### src/rtl/instruction_memory.sv
// Word-organised instruction store for the IF stage, with built-in default program and program-load port.
// Define IMEM_FAULT_EN to add the combinational `fault` output (misaligned or out-of-range pc).
module instruction_memory #(
    parameter int unsigned DEPTH  = 64,
    parameter int unsigned ADDR_W = 32
) (
    input  logic              clk,
    input  logic              reset,
    input  logic [ADDR_W-1:0] pc,
    input  logic              prog_we,
    input  logic [ADDR_W-1:0] prog_addr,
    input  logic [31:0]       prog_wdata,
    output logic [31:0]       instruction
`ifdef IMEM_FAULT_EN
    ,
    output logic              fault
`endif
);

    localparam int unsigned IDX_W = $clog2(DEPTH);

    localparam logic [31:0] DEFAULT_IMAGE [DEPTH] = '{
        0: 32'h20080005,
        1: 32'h2009000A,
        2: 32'h01095020,
        3: 32'h01285822,
        4: 32'hAC0A0000,
        5: 32'h8C0C0000,
        6: 32'h08000000,
        default: 32'h00000000
    };

    // The declaration value gives the default program at power-up, before any reset.
    logic [31:0] mem_q [DEPTH] = DEFAULT_IMAGE;
    logic [31:0] mem_d [DEPTH];

    logic [IDX_W-1:0] rd_idx;
    logic [IDX_W-1:0] wr_idx;
    logic             rd_in_range;
    logic             wr_in_range;

    assign rd_idx      = pc[IDX_W+1:2];
    assign wr_idx      = prog_addr[IDX_W+1:2];
    assign rd_in_range = (pc[ADDR_W-1:IDX_W+2] == '0);
    assign wr_in_range = (prog_addr[ADDR_W-1:IDX_W+2] == '0);

    always_comb begin
        mem_d = mem_q;
        if (reset) begin
            mem_d = DEFAULT_IMAGE;
        end else if (prog_we && wr_in_range) begin
            mem_d[wr_idx] = prog_wdata;
        end
    end

    always_ff @(posedge clk) begin
        mem_q <= mem_d;
    end

    assign instruction = rd_in_range ? mem_q[rd_idx] : '0;

`ifdef IMEM_FAULT_EN
    assign fault = (pc[1:0] != 2'b00) || !rd_in_range;
`endif

    logic unused_addr_lsbs;
    assign unused_addr_lsbs = ^{pc[1:0], prog_addr[1:0]};

endmodule

### config.mk
export PLATFORM = asap7
export DESIGN_NAME = instruction_memory
export DESIGN_NICKNAME = d
export VERILOG_FILES = /design/src/rtl/instruction_memory.sv
export SDC_FILE = /design/constraint.sdc
export NUM_CORES = 2
export LEC_CHECK = 0
export BUFFER_PORTS_ARGS = -buffer_cell BUFx4_ASAP7_75t_R
export CORE_MARGIN = 3
export CORE_UTILIZATION = 57
export CORNER = TC
export CTS_CLUSTER_DIAMETER = 25
export DETAILED_ROUTE_END_ITERATION = 8
export GPL_TIMING_DRIVEN = 0
export PLACE_DENSITY = 0.9
export SLEW_MARGIN = 20
export SYNTH_ARGS = -nofsm -noshare
export SYNTH_HDL_FRONTEND = slang
export SYNTH_SLANG_ARGS = --single-unit
### constraint.sdc
# times in ps, capacitances in fF
create_clock -name clk -period 440 [get_ports clk]
set_clock_uncertainty 15 [all_clocks]
set_input_delay 88 -clock clk [delete_from_list [all_inputs] [get_ports clk]]
set_output_delay 88 -clock clk [all_outputs]
set_load 2 [all_outputs]
After elaboration in Yosys (flattened, before gate mapping). Index checks and enable logic that the tools add are counted.

Input port bits: 99. Output and inout bits: 32. Flip-flop bits (word level): 2048.

Order comparisons: 3. Bitwise operators: 2. Muxes and demuxes: 7. Reduce and logical (&&, ||, !) cells: 4.

Operator list (number): 2048-bit bitwise mux (1); 32-bit binary-select mux with 6-bit select (1); 32-bit demux with 6-bit select (1); 32-bit two-way mux (4); 24-bit zero test (2); 7-bit >= comparator (second input constant) (2); 6-bit inverter with 7-bit output (2); 7-bit by 1-bit less-than comparator with 1-bit output (second input constant) (1); 1-bit logical AND (2).

Longest topological paths before layout.
Depth after elaboration: 6. Mapped depth: 10.

Least setup slack after synthesis. No wires, ideal clock.

Path kind: input port to output port. Start: in pc[3]. End: out instruction[13]. Setup slack: -47.9 ps. Stages: 9. Data arrival time: 384.9 ps. Cells stage by stage: BUFx2 > BUFx2 > BUFx2 > BUFx2 > OA211x2 > OR3x1 > AO21x1 > AO33x2 > OA211x2.

Cells in the longest elaborated chain, start to end: 5.

Ends and longest elaborated chain: start: declaration (RTL line 9) `input logic [ADDR_W-1:0] pc,`; 6-bit inverter with 7-bit output (not written as such) (RTL line 60) `assign instruction = rd_in_range ? mem_q[rd_idx] : '0;`; 32-bit binary-select mux with 6-bit select (RTL line 60); 32-bit two-way mux (not written as such) (2 in a row) (RTL line 60); 32-bit two-way mux (RTL line 60); end: declaration (RTL line 13) `output logic [31:0] instruction`.

No other way between the ends. The select of a mux whose other input is x is not followed.

Final worst setup path.
Start: in pc[2]. End: out instruction[29].

The elaborated chain is that of the path after synthesis.

==> summary.txt <==
Layout
  – Inserted Diodes: 0
  – Core Util, Final: 63.0%
  – Post-route cell area: 1600 µm²
  – Largest Register: mem_q
  – Largest register FFs: 2048
  – Area grow syn2layout: 9.73%
  – Nets: 11500
  – Top flop regs: mem_q (2048)
  – Share of layout cells above drive strength 1: 44.5%

Floorplanning
  – Num rows: 186
  – Initial Utilization: 57.4%
  – Core area: 2540 µm²
  – Top Ports: 131
  – Die X: 56.5 µm
  – Die height: 56.5 µm
  – Die ar.: 3200 µm²

Global routing
  – Vias in the first global route: 109000
  – Largest net degree at the start of global routing: 26
  – First-pass GRT wire length: 93100 µm
  – Gr ovfl total: 0
  – All-Layer GR Usage: 26.0%

Yosys
  – FF+latch count, synth: 2048
  – Top FF cell, synth: DFFHQNx1
  – Share of the synthesized area in the top cell type: 41.0%
  – Mapped Area: 1460 µm²
  – Most common cell in the synthesized netlist: OA211x2
  – Commonest cells in the netlist: OA211x2 (2780), NAND2x1 (2779), DFFHQNx1 (2048)
  – Post-synth cell types: 31
  – Synth warn: 1
  – Dominant cell type by area after synthesis: DFFHQNx1
  – Post-Syn Area per Cell: 0.131 µm²
  – Mapped Nets: 11200
  – Sequential fraction of the synthesis area: 41.0%
  – Synth top area cells: DFFHQNx1 (41%), OA211x2 (22%), NAND2x1 (17%), BUFx2 (4.8%), AO21x1 (2.5%)
  – FFs w/ async S/R, synth: 0%
  – Cells after Synth: 11100

Timing
  – RSZ-0062 raised after global routing: true
  – Worst-margin pin slew: 190 ps
  – Setup violators final: 33
  – Final WS setup: -160 ps
  – Crit share post-route: 136%
  – Rel. slew slack: 40.7%
  – Period minus WS final: 600 ps
  – Final hold vios: 0
  – Fin. max-slew vios: 0
  – Fmax achieved: 1670 MHz

Drt
  – Initial DRC Count: 7758
  – DRC violations left: 0
  – Via-to-Cell Ratio: 11.7
  – Pre-antenna DRT Iters: 6
  – Routed Antenna Nets: 0
  – M2 WL: 13500 µm
  – M3 Wirelength: 26600 µm
  – DR top layer: M7
  – Wire per inst: 6.20 µm
  – Final Routed Wirelength: 74900 µm
  – M4 wire length: 19400 µm
  – Via Count: 141000

Setup path
  – Critical path class: input port to primary output
  – Critical path startpoint category: input port
  – Worst Path Arrival: 497 ps
  – CP max FO: 10
  – Critical path buffers and inverters: 5
  – Crit end category: primary output
  – CP Cell Sequence: BUFx12f > BUFx12f > BUFx6f > BUFx6f > OA211x2 > OR3x1 > AO21x1 > AO32x1 > OA211x2 > BUFx4
  – Worst Path Required: 337 ps
  – CP peak stage delay: 57 ps
  – CP delay by family, top: compound AO/OA/AOI/OAI gates
  – Worst-path cell with the longest stage delay: OA211x2

Place
  – DP HPWL: 50600 µm
  – Area after DPL: 1480 µm²
  – RePlAce Congestion: 0.859
  – IO buf count: 90

Power
  – Net Sw Frac: 26.2%
  – P_sw: 3180 µW
  – Sequential share of power: 45.2%
  – Leak pwr: 1.63 µW
  – Power Density: 7620 nW/µm²
  – Comb power frac: 12.5%
  – Clk network pwr share: 42.2%
  – Max VDD drop: 6280 µV
  – Internal: 8980 µW

Status
  – Failing checks: setup timing
  – Status: finished, violations left

Clocking
  – CTS H-Tree Depth: 3
  – Num Clock Sinks: 2048
  – Clock Pin Slew Worst Setup and Hold Paths: 17 ps
  – Root buf cell: BUFx16f
  – Clock Latency Late Sink: 119 ps
  – TritonCTS clock tree: done
  – CTS Buf Count: 107
  – Clock buffer depth: 3

Min path
  – Hold WC Path Type: input port to flip-flop

Job
  – MaxCap Viol Count: 0
[layer usage]
metal  global-route usage (%)  vias up
M7                       2.43        -
M3                       40.6    23100
M4                       26.3     8460
M1                          -    39300
M6                       5.12      512
M5                       20.5     2770
M2                       40.0    67100
[logic make-up (layout without fill, tap and decap cells)]
family	Yosys count	after routing	share of synthesized area, %
DFF	2048	2048	41.0
AOI/OAI and AO/OA	3519	3519	27.8
and+or+nand+nor	3594	3594	21.8
buffers and inverters	1939	2355	9.35
[what timing repair did]
| item | in CTS | in global routing |
|---|---|---|
| endpoints found under the setup margin | 32 | 32 |
| hold buffers | 2 | 0 |
| setup buffers | 71 | 41 |
| pin swaps | 80 | 59 |
| endpoints found under the hold margin | 5 | 0 |
| resized for setup | 965 | 151 |
| gates cloned | 6 | 7 |
[worst reg2reg max path, delay by kind of cell (launching register included)]
kind | cells | stage delay (ps)
AND/OR/NAND/NOR | 1 | 14
buffers and inverters | 1 | 26
AO/OA/AOI/OAI | 1 | 22
flip-flops | 1 | 61
[metrics by stage]
step	setup WS, ps	TNS [ps]	total power [µW]	cells	hold slack (ps)
after CTS	-125	-3618	11800	12000	14.8
final	-160	-4522	12200	12100	33.1
after global routing	-135	-3897	12000	12100	27.5
after floorplan	-2.25	-10.3	6400	11100	52.8
after global placement	-241	-137070	6910	11800	54.8
after detailed placement	-242	-141503	6920	11800	55.0
[cell type report]
cell class	instances	area (µm²)
inverter	627	27.6
sequential	2048	597
clock buffer	174	59.1
timing repair buffer	217	25.9
buffer	1312	143
multi-input combinational	7113	725
clock inverter	25	3.02
tap	560	16.3
fill	10500	938
[power groups by stage]
stage / clock network [µW] / logic, µW / registers [µW]
finish: 5140 / 1530 / 5500
global route: 5120 / 1410 / 5500
CTS: 4960 / 1330 / 5520
detailed placement: 0 / 1210 / 5710
global placement: 0 / 1210 / 5710
floorplan: 0 / 692 / 5710
[cells in the final DEF (no fill, tap or decap), drive strengths merged, types with 3 or more instances in the layout]
| master | instances |
|---|---|
| OA211 | 2780 |
| NOR2 | 5 |
| BUF | 1703 |
| AO21 | 420 |
| OR3 | 198 |
| OR5 | 19 |
| DFFHQN | 2048 |
| AND2 | 252 |
| AND4 | 14 |
| OA21 | 66 |
| AO32 | 12 |
| OA33 | 28 |
| NAND3 | 7 |
| AO221 | 13 |
| AOI211 | 91 |
| OR2 | 173 |
| OAI21 | 34 |
| NAND2 | 2779 |
| AO33 | 34 |
| CKINVDC | 3 |
| AOI21 | 38 |
| AND3 | 37 |
| OR4 | 108 |
| INV | 649 |
[path summary, 6_finish.rpt]
kind                   from               to  slack [ps]  depth (start not counted)
max reg2reg     mem_q[2035]      mem_q[2035]         293                          3
min          prog_wdata[26]      mem_q[2042]          33                          2
min reg2reg     mem_q[1887]      mem_q[1887]          56                          2
max                   pc[2]  instruction[29]        -160                         10
Note: power is estimated with default switching activity, not from simulation.
